==> src/rtl/msg_fifo_arbiter_pkg.sv <==
// Shared types and constants for the frame-end message FIFO arbiter.
package msg_arb_pkg;

  typedef enum logic {
    IDLE  = 1'b0,
    WRITE = 1'b1
  } state_e;

  localparam int MSG_WORDS_DEF = 3;

  // ASCII tags carried in word 0 of each producer's message
  localparam logic [31:0] MSG_ID_RBB = 32'h0052_4242;
  localparam logic [31:0] MSG_ID_GBB = 32'h0047_4242;
  localparam logic [31:0] MSG_ID_BBB = 32'h0042_4242;
  localparam logic [31:0] MSG_ID_STA = 32'h0053_5441;

endpackage

==> src/rtl/msg_fifo_arbiter_if.sv <==
// Producer request bus plus MSG_FIFO write port, as seen by the arbiter.
interface msg_fifo_arbiter_if
  import msg_arb_pkg::*;
#(
  parameter int NUM_REQ   = 4,
  parameter int MSG_WORDS = MSG_WORDS_DEF,
  parameter int USEDW_W   = 8
);

  logic [NUM_REQ-1:0]              req;
  logic [NUM_REQ*MSG_WORDS*32-1:0] req_data;
  logic [NUM_REQ-1:0]              ack;
  logic [USEDW_W-1:0]              fifo_usedw;
  logic                            fifo_full;
  logic                            fifo_wrreq;
  logic [31:0]                     fifo_data;
  logic                            flush;
  logic                            busy;
  logic [2:0]                      grant_idx;
  logic [15:0]                     msg_count;

  modport master (
    input  req, req_data, fifo_usedw, fifo_full, flush,
    output ack, fifo_wrreq, fifo_data, busy, grant_idx, msg_count
  );

  modport slave (
    output req, req_data, fifo_usedw, fifo_full, flush,
    input  ack, fifo_wrreq, fifo_data, busy, grant_idx, msg_count
  );

endinterface

==> src/rtl/msg_fifo_arbiter_rr_arbiter.sv <==
// Combinational round-robin pick: first requester at or above ptr, with wrap.
module rr_arbiter #(
  parameter int NUM_REQ = 4
) (
  input  logic [NUM_REQ-1:0] req_i,
  input  logic [2:0]         ptr_i,
  output logic               valid_o,
  output logic [2:0]         winner_o
);

  logic [NUM_REQ-1:0] rot;

  // Rotate so that bit 0 is the producer at ptr
  assign rot = NUM_REQ'({req_i, req_i} >> ptr_i);

  always_comb begin
    int sum;
    valid_o  = 1'b0;
    winner_o = '0;
    sum      = 0;
    for (int off = 0; off < NUM_REQ; off++) begin
      if (!valid_o && rot[off]) begin
        valid_o = 1'b1;
        sum     = int'(ptr_i) + off;
        if (sum >= NUM_REQ) begin
          sum = sum - NUM_REQ;
        end
        winner_o = 3'(sum);
      end
    end
  end

endmodule

==> src/rtl/msg_fifo_arbiter.sv <==
// Grants one producer at a time and writes its message to MSG_FIFO as an
// atomic burst, only when the whole message fits.
module msg_fifo_arbiter
  import msg_arb_pkg::*;
#(
  parameter int NUM_REQ    = 4,
  parameter int MSG_WORDS  = MSG_WORDS_DEF,
  parameter int FIFO_DEPTH = 256
) (
  input logic              clk,
  input logic              reset_n,
  msg_fifo_arbiter_if.master bus
);

  state_e             state_q, state_d;
  logic [2:0]         ptr_q, ptr_d;
  logic [2:0]         widx_q, widx_d;
  logic [2:0]         grant_q, grant_d;
  logic [NUM_REQ-1:0] ack_q, ack_d;
  logic               wrreq_q, wrreq_d;
  logic [31:0]        data_q, data_d;
  logic [15:0]        cnt_q, cnt_d;
  logic [31:0]        buf_q [MSG_WORDS];
  logic [31:0]        buf_d [MSG_WORDS];

  logic [31:0]        prod_words [NUM_REQ][MSG_WORDS];
  logic [31:0]        win_words  [MSG_WORDS];
  logic               arb_valid;
  logic [2:0]         winner;
  logic               space;

  generate
    for (genvar gi = 0; gi < NUM_REQ; gi++) begin : g_prod
      for (genvar gk = 0; gk < MSG_WORDS; gk++) begin : g_word
        assign prod_words[gi][gk] = bus.req_data[(gi*MSG_WORDS+gk)*32 +: 32];
      end
    end
  endgenerate

  rr_arbiter #(.NUM_REQ(NUM_REQ)) u_rr (
    .req_i    (bus.req),
    .ptr_i    (ptr_q),
    .valid_o  (arb_valid),
    .winner_o (winner)
  );

  always_comb begin
    for (int k = 0; k < MSG_WORDS; k++) begin
      win_words[k] = '0;
    end
    for (int i = 0; i < NUM_REQ; i++) begin
      if (winner == 3'(i)) begin
        win_words = prod_words[i];
      end
    end
  end

  // Strict less-than leaves room for a full message before usedw catches up
  assign space = ~bus.fifo_full &
                 (32'(bus.fifo_usedw) < 32'(FIFO_DEPTH - MSG_WORDS));

  always_comb begin
    state_d = state_q;
    ptr_d   = ptr_q;
    widx_d  = widx_q;
    grant_d = grant_q;
    ack_d   = '0;
    wrreq_d = wrreq_q;
    data_d  = data_q;
    cnt_d   = cnt_q;
    buf_d   = buf_q;

    if (bus.flush) begin
      state_d = IDLE;
      wrreq_d = 1'b0;
      widx_d  = '0;
    end else begin
      case (state_q)
        IDLE: begin
          wrreq_d = 1'b0;
          if (arb_valid && space) begin
            state_d = WRITE;
            grant_d = winner;
            ptr_d   = (winner == 3'(NUM_REQ-1)) ? 3'd0 : winner + 3'd1;
            widx_d  = '0;
            buf_d   = win_words;
            wrreq_d = 1'b1;
            data_d  = win_words[0];
            for (int i = 0; i < NUM_REQ; i++) begin
              ack_d[i] = (winner == 3'(i));
            end
          end
        end
        WRITE: begin
          if (widx_q == 3'(MSG_WORDS-1)) begin
            state_d = IDLE;
            wrreq_d = 1'b0;
            widx_d  = '0;
            cnt_d   = cnt_q + 16'd1;
          end else begin
            // Buffer shifts down so the next word is always at index 1
            widx_d = widx_q + 3'd1;
            data_d = buf_q[1];
            for (int k = 0; k < MSG_WORDS-1; k++) begin
              buf_d[k] = buf_q[k+1];
            end
            buf_d[MSG_WORDS-1] = '0;
          end
        end
        default: begin
          state_d = IDLE;
          wrreq_d = 1'b0;
        end
      endcase
    end
  end

  always_ff @(posedge clk) begin
    if (!reset_n) begin
      state_q <= IDLE;
      ptr_q   <= '0;
      widx_q  <= '0;
      grant_q <= '0;
      ack_q   <= '0;
      wrreq_q <= 1'b0;
      data_q  <= '0;
      cnt_q   <= '0;
      for (int k = 0; k < MSG_WORDS; k++) begin
        buf_q[k] <= '0;
      end
    end else begin
      state_q <= state_d;
      ptr_q   <= ptr_d;
      widx_q  <= widx_d;
      grant_q <= grant_d;
      ack_q   <= ack_d;
      wrreq_q <= wrreq_d;
      data_q  <= data_d;
      cnt_q   <= cnt_d;
      buf_q   <= buf_d;
    end
  end

  assign bus.ack        = ack_q;
  assign bus.fifo_wrreq = wrreq_q;
  assign bus.fifo_data  = data_q;
  assign bus.busy       = wrreq_q;
  assign bus.grant_idx  = grant_q;
  assign bus.msg_count  = cnt_q;

endmodule

==> src/flat_wrapper.sv <==
// flat-port wrapper written by rule: the top's interface ports become plain ports
module msg_fifo_arbiter_flat import msg_arb_pkg::*;
#(
  parameter int NUM_REQ    = 4,
  parameter int MSG_WORDS  = MSG_WORDS_DEF,
  parameter int FIFO_DEPTH = 256
)
  (clk, reset_n, bus_req, bus_req_data, bus_fifo_usedw, bus_fifo_full, bus_flush, bus_ack, bus_fifo_wrreq, bus_fifo_data, bus_busy, bus_grant_idx, bus_msg_count);
  msg_fifo_arbiter_if #(.NUM_REQ(NUM_REQ), .MSG_WORDS(MSG_WORDS), .USEDW_W(8)) bus_i ();
  input logic clk;
  input logic reset_n;
  input wire logic [$bits(bus_i.req)-1:0] bus_req;
  input wire logic [$bits(bus_i.req_data)-1:0] bus_req_data;
  input wire logic [$bits(bus_i.fifo_usedw)-1:0] bus_fifo_usedw;
  input wire logic [$bits(bus_i.fifo_full)-1:0] bus_fifo_full;
  input wire logic [$bits(bus_i.flush)-1:0] bus_flush;
  output wire logic [$bits(bus_i.ack)-1:0] bus_ack;
  output wire logic [$bits(bus_i.fifo_wrreq)-1:0] bus_fifo_wrreq;
  output wire logic [$bits(bus_i.fifo_data)-1:0] bus_fifo_data;
  output wire logic [$bits(bus_i.busy)-1:0] bus_busy;
  output wire logic [$bits(bus_i.grant_idx)-1:0] bus_grant_idx;
  output wire logic [$bits(bus_i.msg_count)-1:0] bus_msg_count;
  assign bus_i.req = bus_req;
  assign bus_i.req_data = bus_req_data;
  assign bus_i.fifo_usedw = bus_fifo_usedw;
  assign bus_i.fifo_full = bus_fifo_full;
  assign bus_i.flush = bus_flush;
  assign bus_ack = bus_i.ack;
  assign bus_fifo_wrreq = bus_i.fifo_wrreq;
  assign bus_fifo_data = bus_i.fifo_data;
  assign bus_busy = bus_i.busy;
  assign bus_grant_idx = bus_i.grant_idx;
  assign bus_msg_count = bus_i.msg_count;
  msg_fifo_arbiter #(.NUM_REQ(NUM_REQ), .MSG_WORDS(MSG_WORDS), .FIFO_DEPTH(FIFO_DEPTH)) u_core (.clk(clk), .reset_n(reset_n), .bus(bus_i));
endmodule
==> config.mk <==
export PLATFORM = ihp-sg13g2
export DESIGN_NAME = msg_fifo_arbiter_flat
export DESIGN_NICKNAME = d
export VERILOG_FILES = /design/src/rtl/msg_fifo_arbiter_pkg.sv /design/src/rtl/msg_fifo_arbiter_if.sv /design/src/rtl/msg_fifo_arbiter_rr_arbiter.sv /design/src/rtl/msg_fifo_arbiter.sv /design/src/flat_wrapper.sv
export SDC_FILE = /design/constraint.sdc
export NUM_CORES = 1
export LEC_CHECK = 0
export ABC_AREA = 1
export BUFFER_PORTS_ARGS = -buffer_cell sg13g2_buf_4
export CAP_MARGIN = 0
export CORE_MARGIN = 20
export CORE_UTILIZATION = 45
export DETAILED_ROUTE_END_ITERATION = 6
export PLACE_DENSITY = 0.76
export REMOVE_ABC_BUFFERS = 1
export SLEW_MARGIN = 20
export SYNTH_ARGS = -nofsm -noshare
export SYNTH_HDL_FRONTEND = slang
export SYNTH_SLANG_ARGS = --single-unit
==> constraint.sdc <==
create_clock -name clk -period 1.9 [get_ports clk]
set_input_delay 0.38 -clock clk [delete_from_list [all_inputs] [get_ports clk]]
set_output_delay 0.38 -clock clk [all_outputs]
set_load 0.05 [all_outputs]
==> results of run 1 <==
-- flip-flops by register name, summed over array words and instances (netlist names) --
name and flops:
u_core.buf_q 64, u_core.bus.ack 4, u_core.bus.busy 1, u_core.bus.fifo_data 32, u_core.bus.grant_idx 2, u_core.bus.msg_count 16
u_core.ptr_q 2, u_core.state_q 1, u_core.widx_q 3
-- kinds of logic (layout without fill, tap and decap cells) --
family,count (synthesis),after routing,synth area share
and+or+nand+nor,738,738,0.354
AOI/OAI and AO/OA,305,305,0.172
buffers and inverters,193,787,0.107
DFF,125,125,0.363
other,2,126,0.000862
xor gates and xnor gates,2,2,0.00172
-- cells in the final DEF, fill, tap and decap left out --
master,instances
sg13g2_tiehi,125
sg13g2_a21oi_2,6
sg13g2_inv_1,87
sg13g2_nand3_1,80
sg13g2_buf_16,16
sg13g2_nand2_1,436
sg13g2_buf_1,111
sg13g2_nor2_2,7
sg13g2_nor2_1,33
sg13g2_xnor2_1,1
sg13g2_nand3b_1,1
sg13g2_buf_2,36
sg13g2_nor3_1,14
sg13g2_and2_1,1
sg13g2_nor2b_2,15
sg13g2_buf_8,63
sg13g2_tielo,1
sg13g2_and3_1,1
sg13g2_and4_1,1
sg13g2_inv_8,1
sg13g2_nand2b_1,1
sg13g2_dfrbpq_2,2
sg13g2_nor3_2,4
sg13g2_buf_4,466
sg13g2_dfrbpq_1,123
sg13g2_o21ai_1,34
sg13g2_inv_4,3
sg13g2_xor2_1,1
sg13g2_a22oi_1,65
sg13g2_a21oi_1,199
sg13g2_a21o_1,1
sg13g2_nand2_2,23
sg13g2_inv_2,4
sg13g2_nor2b_1,120
sg13g2_nand2b_2,1
-- metal layers --
metal / vias up / global-route usage / part of all wire
Metal1: 5843 / - / -
Metal2: 5040 / 0.327 / 0.51
Metal3: 260 / 0.223 / 0.46
Metal4: 6 / 0.00248 / 0.033
Metal5: - / 0 / 0.00046
-- cell type report --
cell class	count	share of cell area
inverters	92	0.0201
flip-flops and latches	125	0.230
clock buffers	49	0.0564
multi-input cells	1045	0.336
tie cells	126	0.0343
clock inverters	3	0.000613
repair buffers	643	0.323
-- power groups by stage --
stage	clock, mW	combinational (mW)	sequential, mW
after floorplan	0	1.36	4.09
after global placement	0	3.09	3.97
after detailed placement	0	3.13	3.97
after CTS	3.55	3.15	3.95
after global routing	3.68	3.57	3.96
final	3.53	3.27	3.95
-- worst max-delay path by stage --
stage | startpoint | end | slack, ps
final | u_core.ptr_q[0]$_SDFFE_PN0P_ | u_core.buf_q[51]$_SDFFE_PN0P_ | 100
after detailed placement | bus_req[1] | u_core.buf_q[36]$_SDFFE_PN0P_ | -100
after CTS | u_core.ptr_q[0]$_SDFFE_PN0P_ | u_core.bus.fifo_data[5]$_SDFFE_PN0P_ | 60
after floorplan | u_core.state_q$_SDFF_PP0_ | u_core.bus.fifo_data[3]$_SDFFE_PN0P_ | -910
after global placement | bus_req[0] | u_core.buf_q[36]$_SDFFE_PN0P_ | -60
after global routing | u_core.ptr_q[0]$_SDFFE_PN0P_ | u_core.buf_q[34]$_SDFFE_PN0P_ | -20
-- worst max-delay path, delay by kind of cell (launching register included) --
family | cells | cell delay (ps)
and+or+nand+nor | 13 | 930
buffers and inverters | 4 | 400
DFF | 1 | 250
AOI/OAI and AO/OA | 1 | 60
-- timing repair --
action | in CTS | in global routing
pin swaps | 1 | 9
gates resized for setup | 1 | 29
setup buffers | 1 | 16
setup endpoints to repair | 2 | 65
==> summary.md, run 1 <==
| Metric | Value |
|---|---|
| Outcome | `finished, violations left` |
| Violated checks | `max-fanout violations` |
| CTS Hold Buffers Added | `0` |
| CORE AREA | `around 0.036 mm^2` |
| Total grt overflow | `0` |
| Wire length on Metal3 | `roughly 26 mm` |
| Total wire length after detailed routing | `~57 mm` |
| Filler instances | `1799` |
| Count of input and output buffers | `455` |
| Worst ir drop on vdd | `9450 uV` |
| Most used standard cell by instance count after synthesis | `sg13g2_nand2_1` |
| Type of the worst setup path | `reg2reg` |
| Sw power | `~2.9 mW` |
| Cell chosen for the clock root | `sg13g2_buf_8` |
| Net count, final | `approximately 2500` |
| Crit-path most repeated cell | `sg13g2_nand2_1` |
| Sink count of the clock tree | `~130` |
| Wire length on Metal4 | `around 1.9 mm` |
| Smallest setup slack after layout | `approximately 100 ps` |
| Setup Total Neg Slack | `0 ps` |
| Reg-to-reg critical path endpoint | `u_core.buf_q[51]$_SDFFE_PN0P_` |
| Final hold violations | `0` |
| Static leakage | `around 840 nW` |
| Vias post-DR | `11100` |
| Worst Path Max Fanout | `8` |
| Combinational group share of total power | `0.305` |
| Inserted Diodes | `0` |
| Wire length of the first global-routing pass | `about 84 mm` |
| Share of Yosys cell area claimed by the top area cell type | `0.363` |
| Delay of the slowest cell on the worst path | `250 ps` |
| Startpoint of the lowest-slack hold path | `reset_n` |
| Pin count of the biggest net entering global routing | `17` |
| Cell with the largest stage delay on the worst path | `sg13g2_dfrbpq_2` |
| Number of global-route vias before repair | `about 11000` |
| Clock transition at path regs | `roughly 30 ps` |
| Peak Freq | `~0.56 GHz` |
| Register-to-Register Setup Slack | `roughly 100 ps` |
| Util after Layout | `0.731` |
| Post-DP HPWL | `47.9 mm` |
| Number of non-filler instances in the completed layout | `about 2100` |
| Final weighted congestion of routability-driven global placement | `between 0.6 and 0.7` |
| R2R depth | `18` |
| Clock tree from TritonCTS | `done` |
| Time the final worst path needs with I/O delays and setup | `1800 ps` |
| DIE WIDTH | `234 um` |
| Final critical-path share of the clock period | `0.945` |
| Detail Route Antenna Nets | `0` |
| Kind of path behind the tightest hold check | `in2reg` |
| Internal power | `7.88 mW` |
| Clock Latency Late Sink | `between 300 and 400 ps` |
| Average size of a mapped cell | `approximately 12 um^2` |
| Initial antenna violation count | `0` |
| Cell area after placement | `between 0.02 and 0.025 mm^2` |
| Count of cells along the worst hold path | `3` |
| Worst Setup Slack post-DPL | `-104 ps` |
| Commonest cells post-synth | `440 x sg13g2_nand2_1, 202 x sg13g2_a21oi_1, 125 x sg13g2_dfrbpq_1, 122 x sg13g2_nor2b_1, 84 x sg13g2_inv_1` |
| Sequential Power Share | `0.367` |
| Area growth from synthesis to layout | `58.2%` |
| Starting Density | `0.462` |
| Portion of total power attributed to the clock network | `0.328` |
| Mapped cell area | `approximately 0.017 mm^2` |
| Number of library cell types mapped by synthesis | `34` |
| Pins Over Slew Limit | `0` |
| Ratio of cells with drive above 1 in the final layout | `0.311` |
| Sum of internal, switching and leakage power | `around 11 mW` |
| Routed length per placed instance | `around 27 um` |
| Register cell area after layout | `approximately 0.0061 mm^2` |
| Syn Inst Count | `approximately 1400` |
| Startpoint of the worst-slack reg-to-reg timing path | `u_core.ptr_q[0]$_SDFFE_PN0P_` |
| Length of routed wiring on Metal2 | `about 29 mm` |
| Pins over their fanout limit | `1` |
| Slew of the pin with the lowest slew margin | `between 200 and 300 ps` |
| Cell taking the most area after synthesis | `sg13g2_dfrbpq_1` |
| Switching part of the total | `0.267` |
| Share of synthesized area occupied by flip-flops and latches | `0.363` |
| Number of buffers inserted during clock tree synthesis | `49` |
| Rows | `50` |
| Number of flip-flops and latches in the synthesized netlist | `125` |
| Clock Path Buffers | `3` |
| Kind of start point of the critical path | `flip-flop` |
| Number of well taps | `0` |
| Clk_skew | `~21 ps` |
| Total of max-cap violations | `0` |
| All-layer global routing usage | `0.135` |
| First-pass iteration count of the detailed router | `4` |
| Total of endpoints with negative setup slack in the final report | `0` |
| Initial detailed-routing violation count | `between 600 and 700` |
| Endpoint of the worst hold path | `u_core.ptr_q[1]$_SDFFE_PN0P_` |
| Worst max-slew margin expressed relative to the limit | `0.889` |
| Number of ports placed on the die boundary | `approximately 460` |
| Number of vias per cell after detailed routing | `5.35` |
| Required time worst endpoint | `between 2000 and 2500 ps` |
| Signal arrival time at the worst endpoint | `approximately 2000 ps` |
| Cell chain of the critical path | `inv_8 > nand2_2 > nand3_1 > nand2_2 > nand2_2 > nor2_2 > nand2_1 > nand2_1 > nand2_2 > nor2_2 > buf_1 > buf_4 > buf_4 > nand2_1 > nor2b_1 > nand2_1 > nand2_1 > a21oi_1` |
| H-Tree Level Count | `5` |
| Area of the die | `about 0.055 mm^2` |
| Post-synth top flop | `sg13g2_dfrbpq_1` |
| DRC errors left | `0` |
| Hold Slack | `roughly 200 ps` |
| Synth top area cells | `sg13g2_dfrbpq_1 36%, sg13g2_nand2_1 19%, sg13g2_a21oi_1 11%, sg13g2_nor2b_1 6.6%, sg13g2_nand3_1 4.3%` |
| Area of all placed cells without fillers | `0.0267 mm^2` |
| Endpoint type of the worst setup path | `flip-flop` |
| Die Span Y | `234 um` |
| PwrDens | `between 400 and 500 mW/mm^2` |
| Placed cells | `~2000` |
| Yosys synthesis warning count | `1` |
| Setup repair after global routing missed its margin | `true` |
| Footprint of the multi-input gates | `slightly below 0.009 mm^2` |
(Power assumes the default switching activity.)
==> inputs of run 2 (changes only) <==
- CORE_UTILIZATION: 45 -> 51
- PLACE_DENSITY: 0.76 -> 0.85
==> run 2 against run 1 <==
The run still ends with max-fanout violations unresolved; largest cell class unchanged; routed wire length is 1.5% higher; clock skew is 11 ps lower; critical path depth is 3 lower; fmax is 1.3% lower.
==> summary.md, run 2 (synthesis results as in run 1) <==
| Metric | Value |
|---|---|
| Outcome | `finished, violations left (unchanged)` |
| Violated checks | `max-fanout violations (unchanged)` |
| Cell chosen for the clock root | `sg13g2_buf_8 (unchanged)` |
| Cell area after placement | `0.0250 mm^2 (was 0.0249 mm^2)` |
| Initial antenna violation count | `0 (unchanged)` |
| Worst max-slew margin expressed relative to the limit | `0.906 (was 0.889)` |
| Clock transition at path regs | `20 ps (was 30 ps)` |
| Sequential Power Share | `0.366 (was 0.367)` |
| Max reg flops | `64 (unchanged)` |
| DRC errors left | `0 (unchanged)` |
| Setup repair after global routing missed its margin | `true (unchanged)` |
| Internal power | `7.87 mW (was 7.88 mW)` |
| Type of the worst setup path | `reg2reg (unchanged)` |
| Switching part of the total | `0.269 (was 0.267)` |
| Final hold violations | `0 (unchanged)` |
| Endpoint type of the worst setup path | `flip-flop (unchanged)` |
| Reg-to-reg critical path endpoint | `u_core.bus.fifo_data[12]$_SDFFE_PN0P_ (was u_core.buf_q[51]$_SDFFE_PN0P_)` |
| Filler instances | `1323 (was 1799)` |
| Peak Freq | `0.550 GHz (was 0.557 GHz)` |
| Required time worst endpoint | `2140 ps (was 2150 ps)` |
| Inserted Diodes | `0 (unchanged)` |
| Pins Over Slew Limit | `0 (unchanged)` |
| Wire length of the first global-routing pass | `84.4 mm (was 83.6 mm)` |
| Count of input and output buffers | `455 (unchanged)` |
| Clock tree from TritonCTS | `done (unchanged)` |
| Signal arrival time at the worst endpoint | `2050 ps (was 2040 ps)` |
| Startpoint of the lowest-slack hold path | `reset_n (unchanged)` |
| Initial detailed-routing violation count | `738 (was 602)` |
| Clock Path Buffers | `3 (unchanged)` |
| Rows | `47 (was 50)` |
| Total grt overflow | `0 (unchanged)` |
| Routed length per placed instance | `27.8 um (was 27.4 um)` |
| Slew of the pin with the lowest slew margin | `236 ps (was 278 ps)` |
| Time the final worst path needs with I/O delays and setup | `1820 ps (was 1800 ps)` |
| Delay of the slowest cell on the worst path | `250 ps (about the same)` |
| Post-DP HPWL | `47.5 mm (was 47.9 mm)` |
| Pins over their fanout limit | `1 (unchanged)` |
| Combinational group share of total power | `0.305 (about the same)` |
| Total of endpoints with negative setup slack in the final report | `0 (unchanged)` |
| Startpoint of the worst-slack reg-to-reg timing path | `u_core.ptr_q[0]$_SDFFE_PN0P_ (unchanged)` |
| Area of all placed cells without fillers | `0.0266 mm^2 (was 0.0267 mm^2)` |
| Clk_skew | `9.60 ps (was 20.8 ps)` |
| Total wire length after detailed routing | `57.9 mm (was 57.0 mm)` |
| Sink count of the clock tree | `125 (unchanged)` |
| Worst Path Max Fanout | `8 (unchanged)` |
| Sw power | `2.90 mW (was 2.87 mW)` |
| Static leakage | `609 nW (was 838 nW)` |
| H-Tree Level Count | `5 (unchanged)` |
| All-layer global routing usage | `0.153 (was 0.135)` |
| Final weighted congestion of routability-driven global placement | `0.653 (was 0.644)` |
| Cell chain of the critical path | `buf_2 > xor2_1 > inv_1 > nor2_1 > nand2b_2 > nor2_2 > buf_8 > nor2_2 > buf_8 > buf_1 > nand2_1 > nor2b_1 > nand2_1 > nand2_1 > a21oi_1 (was inv_8 > nand2_2 > nand3_1 > nand2_2 > nand2_2 > nor2_2 > nand2_1 > nand2_1 > nand2_2 > nor2_2 > buf_1 > buf_4 > buf_4 > nand2_1 > nor2b_1 > nand2_1 > nand2_1 > a21oi_1)` |
| Clock Latency Late Sink | `370 ps (was 380 ps)` |
| Die Span Y | `222 um (was 234 um)` |
| CORE AREA | `0.0322 mm^2 (was 0.0365 mm^2)` |
| Number of vias per cell after detailed routing | `5.51 (was 5.35)` |
| Register cell area after layout | `0.00613 mm^2 (unchanged)` |
| Most flop-heavy register | `u_core.buf_q (unchanged)` |
| Number of well taps | `0 (unchanged)` |
| First-pass iteration count of the detailed router | `5 (was 4)` |
| Endpoint of the worst hold path | `u_core.buf_q[15]$_SDFFE_PN0P_ (was u_core.ptr_q[1]$_SDFFE_PN0P_)` |
| Area growth from synthesis to layout | `57.9% (was 58.2%)` |
| Pin count of the biggest net entering global routing | `17 (unchanged)` |
| Leading cell type in the layout, fill and taps excluded | `sg13g2_buf_4 (unchanged)` |
| Register-to-Register Setup Slack | `80 ps (was 100 ps)` |
| Count of cells along the worst hold path | `3 (unchanged)` |
| Footprint of the multi-input gates | `0.00893 mm^2 (was 0.00895 mm^2)` |
| Number of ports placed on the die boundary | `457 (unchanged)` |
| Worst ir drop on vdd | `11500 uV (was 9450 uV)` |
| Area of the die | `0.0492 mm^2 (was 0.0545 mm^2)` |
| R2R depth | `15 (was 18)` |
| Vias post-DR | `11500 (was 11100)` |
| Kind of path behind the tightest hold check | `in2reg (unchanged)` |
| Final critical-path share of the clock period | `0.957 (was 0.945)` |
| Net count, final | `2477 (was 2482)` |
| Crit-path most repeated cell | `sg13g2_nand2_1 (unchanged)` |
| DIE WIDTH | `222 um (was 234 um)` |
| CTS Hold Buffers Added | `0 (unchanged)` |
| Number of buffers inserted during clock tree synthesis | `49 (unchanged)` |
| Detail Route Antenna Nets | `0 (unchanged)` |
| Kind of start point of the critical path | `flip-flop (unchanged)` |
| Cell with the largest stage delay on the worst path | `sg13g2_dfrbpq_2 (unchanged)` |
| Starting Density | `0.523 (was 0.462)` |
| Total of max-cap violations | `0 (unchanged)` |
| Most frequent cells in the layout | `460 x sg13g2_buf_4, 436 x sg13g2_nand2_1, 202 x sg13g2_a21oi_1, 125 x sg13g2_tiehi, 123 x sg13g2_dfrbpq_1 (was 466 x sg13g2_buf_4, 436 x sg13g2_nand2_1, 199 x sg13g2_a21oi_1, 125 x sg13g2_tiehi, 123 x sg13g2_dfrbpq_1)` |
| Number of global-route vias before repair | `11500 (was 11400)` |
| Portion of total power attributed to the clock network | `0.328 (about the same)` |
| Ratio of cells with drive above 1 in the final layout | `0.309 (was 0.311)` |
| PwrDens | `405 mW/mm^2 (was 403 mW/mm^2)` |
| Setup Total Neg Slack | `0 ps (unchanged)` |
==> run 2: changes by cell type in the layout (fill, tap and decap cells not counted), sizes merged <==
cell / before / now
buf: 692 / 687
==> run 2: worst max-delay path, delay by kind of cell, from the launching register on <==
| family | cells | cell delay (ps) |
|---|---|---|
| flops | 1 | 250 |
| compound gates | 1 | 80 |
| xor+xnor | 1 | 150 |
| simple gates | 8 | 660 |
| buf+inv | 5 | 550 |
==> run 2: per-layer routing <==
metal / vias to the layer above / GRT usage / wire, um
Metal1: 5838 / - / -
Metal2: 5234 / 0.379 / 29500
Metal3: 382 / 0.245 / 25900
Metal4: 0 / 0.00190 / 2450
Metal5: - / 0 / 0
==> run 2: area by class of cell <==
class,count,area share
Clock buffer,49,0.0565
Clock inverter,3,0.000614
Inverter,92,0.0201
Multi-Input combinational cell,1045,0.336
Sequential cell,125,0.230
Tie cell,126,0.0344
Timing Repair Buffer,638,0.322
==> run 2: timing repair <==
| item | CTS | global route |
|---|---|---|
| setup endpoints to repair | 25 | 62 |
| pin swaps | 0 | 7 |
| cloned | 0 | 0 |
| setup buffers | 0 | 6 |
| resized for setup | 2 | 20 |
==> run 2: power by group through the flow <==
stage | Combinational [mW] | Sequential [mW] | Clock, mW
6_report | 3.29 | 3.95 | 3.54
4_1_cts | 3.21 | 3.95 | 3.54
2_1_floorplan | 1.36 | 4.09 | 0
3_5_place_dp | 3.17 | 3.97 | 0
5_1_grt | 3.57 | 3.96 | 3.68
3_3_place_gp | 3.10 | 3.97 | 0
==> run 2: how the worst max path moves through the flow <==
stage / from / to / cells past startpoint
2_1_floorplan: u_core.state_q$_SDFF_PP0_ / u_core.bus.fifo_data[3]$_SDFFE_PN0P_ / 8
3_3_place_gp: bus_req[0] / u_core.buf_q[20]$_SDFFE_PN0P_ / 15
3_5_place_dp: bus_req[0] / u_core.buf_q[14]$_SDFFE_PN0P_ / 15
4_1_cts: u_core.ptr_q[1]$_SDFFE_PN0P_ / u_core.buf_q[28]$_SDFFE_PN0P_ / 15
5_1_grt: u_core.ptr_q[0]$_SDFFE_PN0P_ / u_core.bus.fifo_data[12]$_SDFFE_PN0P_ / 17
6_report: u_core.ptr_q[0]$_SDFFE_PN0P_ / u_core.bus.fifo_data[12]$_SDFFE_PN0P_ / 15
==> run 2: per-stage QoR <==
step	std cells	utilization	hold WS (ps)	power, mW	setup slack [ps]
final	2078	0.825	217	10.8	80.8
after global routing	2078	0.825	198	11.2	-39.6
after CTS	2072	0.822	197	10.7	8.31
after detailed placement	2020	0.774	285	7.14	-114
after global placement	2019	0.774	281	7.06	-65.6
after floorplan	1388	-	271	5.45	-909
==> inputs of run 3 (changes only) <==
- RECOVER_POWER: not set -> 25
==> run 3 against run 2 <==
Global-route usage unchanged; highest routed layer is now Metal5; the run still ends with max-fanout violations unresolved; die area did not move; sequential cell count is the same; largest cell class unchanged; fmax fell by 0.25%; non-clock buffer count stayed put; combinational power shrank 2%; critical endpoint unchanged; critical path type unchanged.
==> summary.md, run 3 (synthesis results as in run 1) <==
| Metric | Value |
|---|---|
| Routed length per placed instance | `27.8 um (about the same)` |
| Filler instances | `1352 (was 1323)` |
| Detail Route Antenna Nets | `0 (unchanged)` |
| CORE AREA | `0.0322 mm^2 (unchanged)` |
| Post-DP HPWL | `47.5 mm (unchanged)` |
| Area of the die | `0.0492 mm^2 (unchanged)` |
| Clock Path Buffers | `3 (unchanged)` |
| Total of endpoints with negative setup slack in the final report | `0 (unchanged)` |
| CTS Hold Buffers Added | `0 (unchanged)` |
| DRC errors left | `0 (unchanged)` |
| Kind of path behind the tightest hold check | `in2reg (unchanged)` |
| Starting Density | `0.523 (unchanged)` |
| Peak Freq | `0.548 GHz (was 0.550 GHz)` |
| Startpoint of the worst-slack reg-to-reg timing path | `u_core.ptr_q[0]$_SDFFE_PN0P_ (unchanged)` |
| Initial antenna violation count | `0 (unchanged)` |
| Slew of the pin with the lowest slew margin | `281 ps (was 236 ps)` |
| Static leakage | `614 nW (was 609 nW)` |
| Outcome | `finished, violations left (unchanged)` |
| Clk_skew | `9.51 ps (was 9.60 ps)` |
| Initial detailed-routing violation count | `718 (was 738)` |
| Inserted Diodes | `0 (unchanged)` |
| Max reg flops | `64 (unchanged)` |
| Worst ir drop on vdd | `11400 uV (was 11500 uV)` |
| H-Tree Level Count | `5 (unchanged)` |
| Violated checks | `max-fanout violations (unchanged)` |
| Type of the worst setup path | `reg2reg (unchanged)` |
| Number of buffers inserted during clock tree synthesis | `49 (unchanged)` |
| Setup repair after global routing missed its margin | `true (unchanged)` |
| Startpoint of the lowest-slack hold path | `bus_flush (was reset_n)` |
| Worst Setup Slack post-DPL | `-114 ps (unchanged)` |
| DIE WIDTH | `222 um (unchanged)` |
| Total grt overflow | `0 (unchanged)` |
| Wire length of the first global-routing pass | `84.4 mm (unchanged)` |
| Pin count of the biggest net entering global routing | `17 (unchanged)` |
| Total of max-cap violations | `0 (unchanged)` |
| Clock tree from TritonCTS | `done (unchanged)` |
| Clock transition at path regs | `20 ps (about the same)` |
| Area growth from synthesis to layout | `56.2% (was 57.9%)` |
| Sink count of the clock tree | `125 (unchanged)` |
| Number of non-filler instances in the completed layout | `2078 (unchanged)` |
| Signal arrival time at the worst endpoint | `2060 ps (was 2050 ps)` |
| Number of global-route vias before repair | `11500 (unchanged)` |
| Pins Over Slew Limit | `0 (unchanged)` |
| Smallest setup slack after layout | `76.3 ps (was 80.8 ps)` |
| Hold Slack | `253 ps (was 217 ps)` |
| Required time worst endpoint | `2130 ps (was 2140 ps)` |
| Time the final worst path needs with I/O delays and setup | `1820 ps (about the same)` |
| Clock Latency Late Sink | `370 ps (about the same)` |
| Vias post-DR | `11500 (about the same)` |
| Worst max-slew margin expressed relative to the limit | `0.888 (was 0.906)` |
| Cell area after placement | `0.0250 mm^2 (unchanged)` |
| Delay of the slowest cell on the worst path | `250 ps (about the same)` |
| Number of ports placed on the die boundary | `457 (unchanged)` |
| Total wire length after detailed routing | `57.8 mm (was 57.9 mm)` |
| Critical path startpoint | `u_core.ptr_q[0]$_SDFFE_PN0P_ (unchanged)` |
| Rows | `47 (unchanged)` |
| Die Span Y | `222 um (unchanged)` |
| Crit-path most repeated cell | `sg13g2_nand2_1 (unchanged)` |
| First-pass iteration count of the detailed router | `5 (unchanged)` |
| Leading cell type in the layout, fill and taps excluded | `sg13g2_nand2_1 (was sg13g2_buf_4)` |
| Area of all placed cells without fillers | `0.0263 mm^2 (was 0.0266 mm^2)` |
| Count of input and output buffers | `455 (unchanged)` |
| Placed cells | `2020 (unchanged)` |
| Worst Path Max Fanout | `8 (unchanged)` |
| Most flop-heavy register | `u_core.buf_q (unchanged)` |
| Net count, final | `2477 (unchanged)` |
| Cell chosen for the clock root | `sg13g2_buf_8 (unchanged)` |
| Number of vias per cell after detailed routing | `5.53 (was 5.51)` |
| Endpoint type of the worst setup path | `flip-flop (unchanged)` |
| Kind of start point of the critical path | `flip-flop (unchanged)` |
| Cell chain of the critical path | `buf_2 > xor2_1 > inv_1 > nor2_1 > nand2b_2 > nor2_2 > buf_8 > nor2_2 > buf_8 > buf_1 > nand2_1 > nor2b_1 > nand2_1 > nand2_1 > a21oi_1 (unchanged)` |
| Final hold violations | `0 (unchanged)` |
| Ratio of cells with drive above 1 in the final layout | `0.290 (was 0.309)` |
| Cell with the largest stage delay on the worst path | `sg13g2_dfrbpq_2 (unchanged)` |
| Final weighted congestion of routability-driven global placement | `0.653 (unchanged)` |
| PwrDens | `407 mW/mm^2 (was 405 mW/mm^2)` |
| Most frequent cells in the layout | `437 x sg13g2_nand2_1, 422 x sg13g2_buf_4, 202 x sg13g2_a21oi_1, 146 x sg13g2_buf_1, 125 x sg13g2_tiehi (was 460 x sg13g2_buf_4, 436 x sg13g2_nand2_1, 202 x sg13g2_a21oi_1, 125 x sg13g2_tiehi, 123 x sg13g2_dfrbpq_1)` |
| Footprint of the multi-input gates | `0.00893 mm^2 (about the same)` |
| Register cell area after layout | `0.00613 mm^2 (unchanged)` |
| Pins over their fanout limit | `1 (unchanged)` |
| All-layer global routing usage | `0.153 (unchanged)` |
| Final critical-path share of the clock period | `0.960 (was 0.957)` |
| Number of well taps | `0 (unchanged)` |
[run 3: changes by cell type in the layout (fill, tap and decap cells not counted)]
cell / delta
sg13g2_nand2_1: +1
sg13g2_inv_1: +1
sg13g2_inv_2: -1
sg13g2_nand2_2: -1
sg13g2_buf_1: +38
sg13g2_buf_4: -38
[run 3: what timing repair did]
action	in CTS	in global routing
setup buffers	0	6
gates resized for setup	2	20
pin swaps	0	7
endpoints found under the setup margin	25	62
cloned	0	0
[run 3: final timing paths]
check / to / slack, ps / depth (start not counted)
max: u_core.bus.fifo_data[12]$_SDFFE_PN0P_ / 80 / 15
max reg2reg: u_core.bus.fifo_data[12]$_SDFFE_PN0P_ / 80 / 15
min reg2reg: u_core.buf_q[15]$_SDFFE_PN0P_ / 300 / 2
min: u_core.widx_q[0]$_SDFFE_PP0P_ / 250 / 4
[run 3: final cells by class]
cell class | instances | share of cell area
Multi-Input combinational cell | 1045 | 0.339
Timing Repair Buffer | 638 | 0.315
Sequential cell | 125 | 0.233
Clock buffer | 49 | 0.0571
Tie cell | 126 | 0.0347
Inverter | 92 | 0.0202
Clock inverter | 3 | 0.000620
[run 3: layer usage]
metal   routed length, um  global-route usage
Metal5                 31                   0
Metal3              25800               0.245
Metal2              29500               0.379
Metal4               2430             0.00190
[run 3: worst max-delay path: cells and delay by family (launching register included)]
family | cells | cell delay (ps)
flip-flops | 1 | 250
XOR/XNOR | 1 | 150
AND/OR/NAND/NOR | 8 | 680
buffers and inverters | 5 | 540
AO/OA/AOI/OAI | 1 | 80
[run 3: metrics by stage]
| stage | setup TNS, ps | utilization | power, mW |
|---|---|---|---|
| after global placement | -760 | 0.774 | 7.06 |
| final | 0 | 0.817 | 10.7 |
| after detailed placement | -2460 | 0.774 | 7.14 |
| after floorplan | -90600 | - | 5.45 |
| after CTS | 0 | 0.822 | 10.7 |
| after global routing | -319 | 0.817 | 11.2 |
[run 3: where the power goes]
part	switching (mW)	internal (mW)
Sequential	0.0789	3.87
Combinational	1.77	1.46
Clock	1.04	2.50
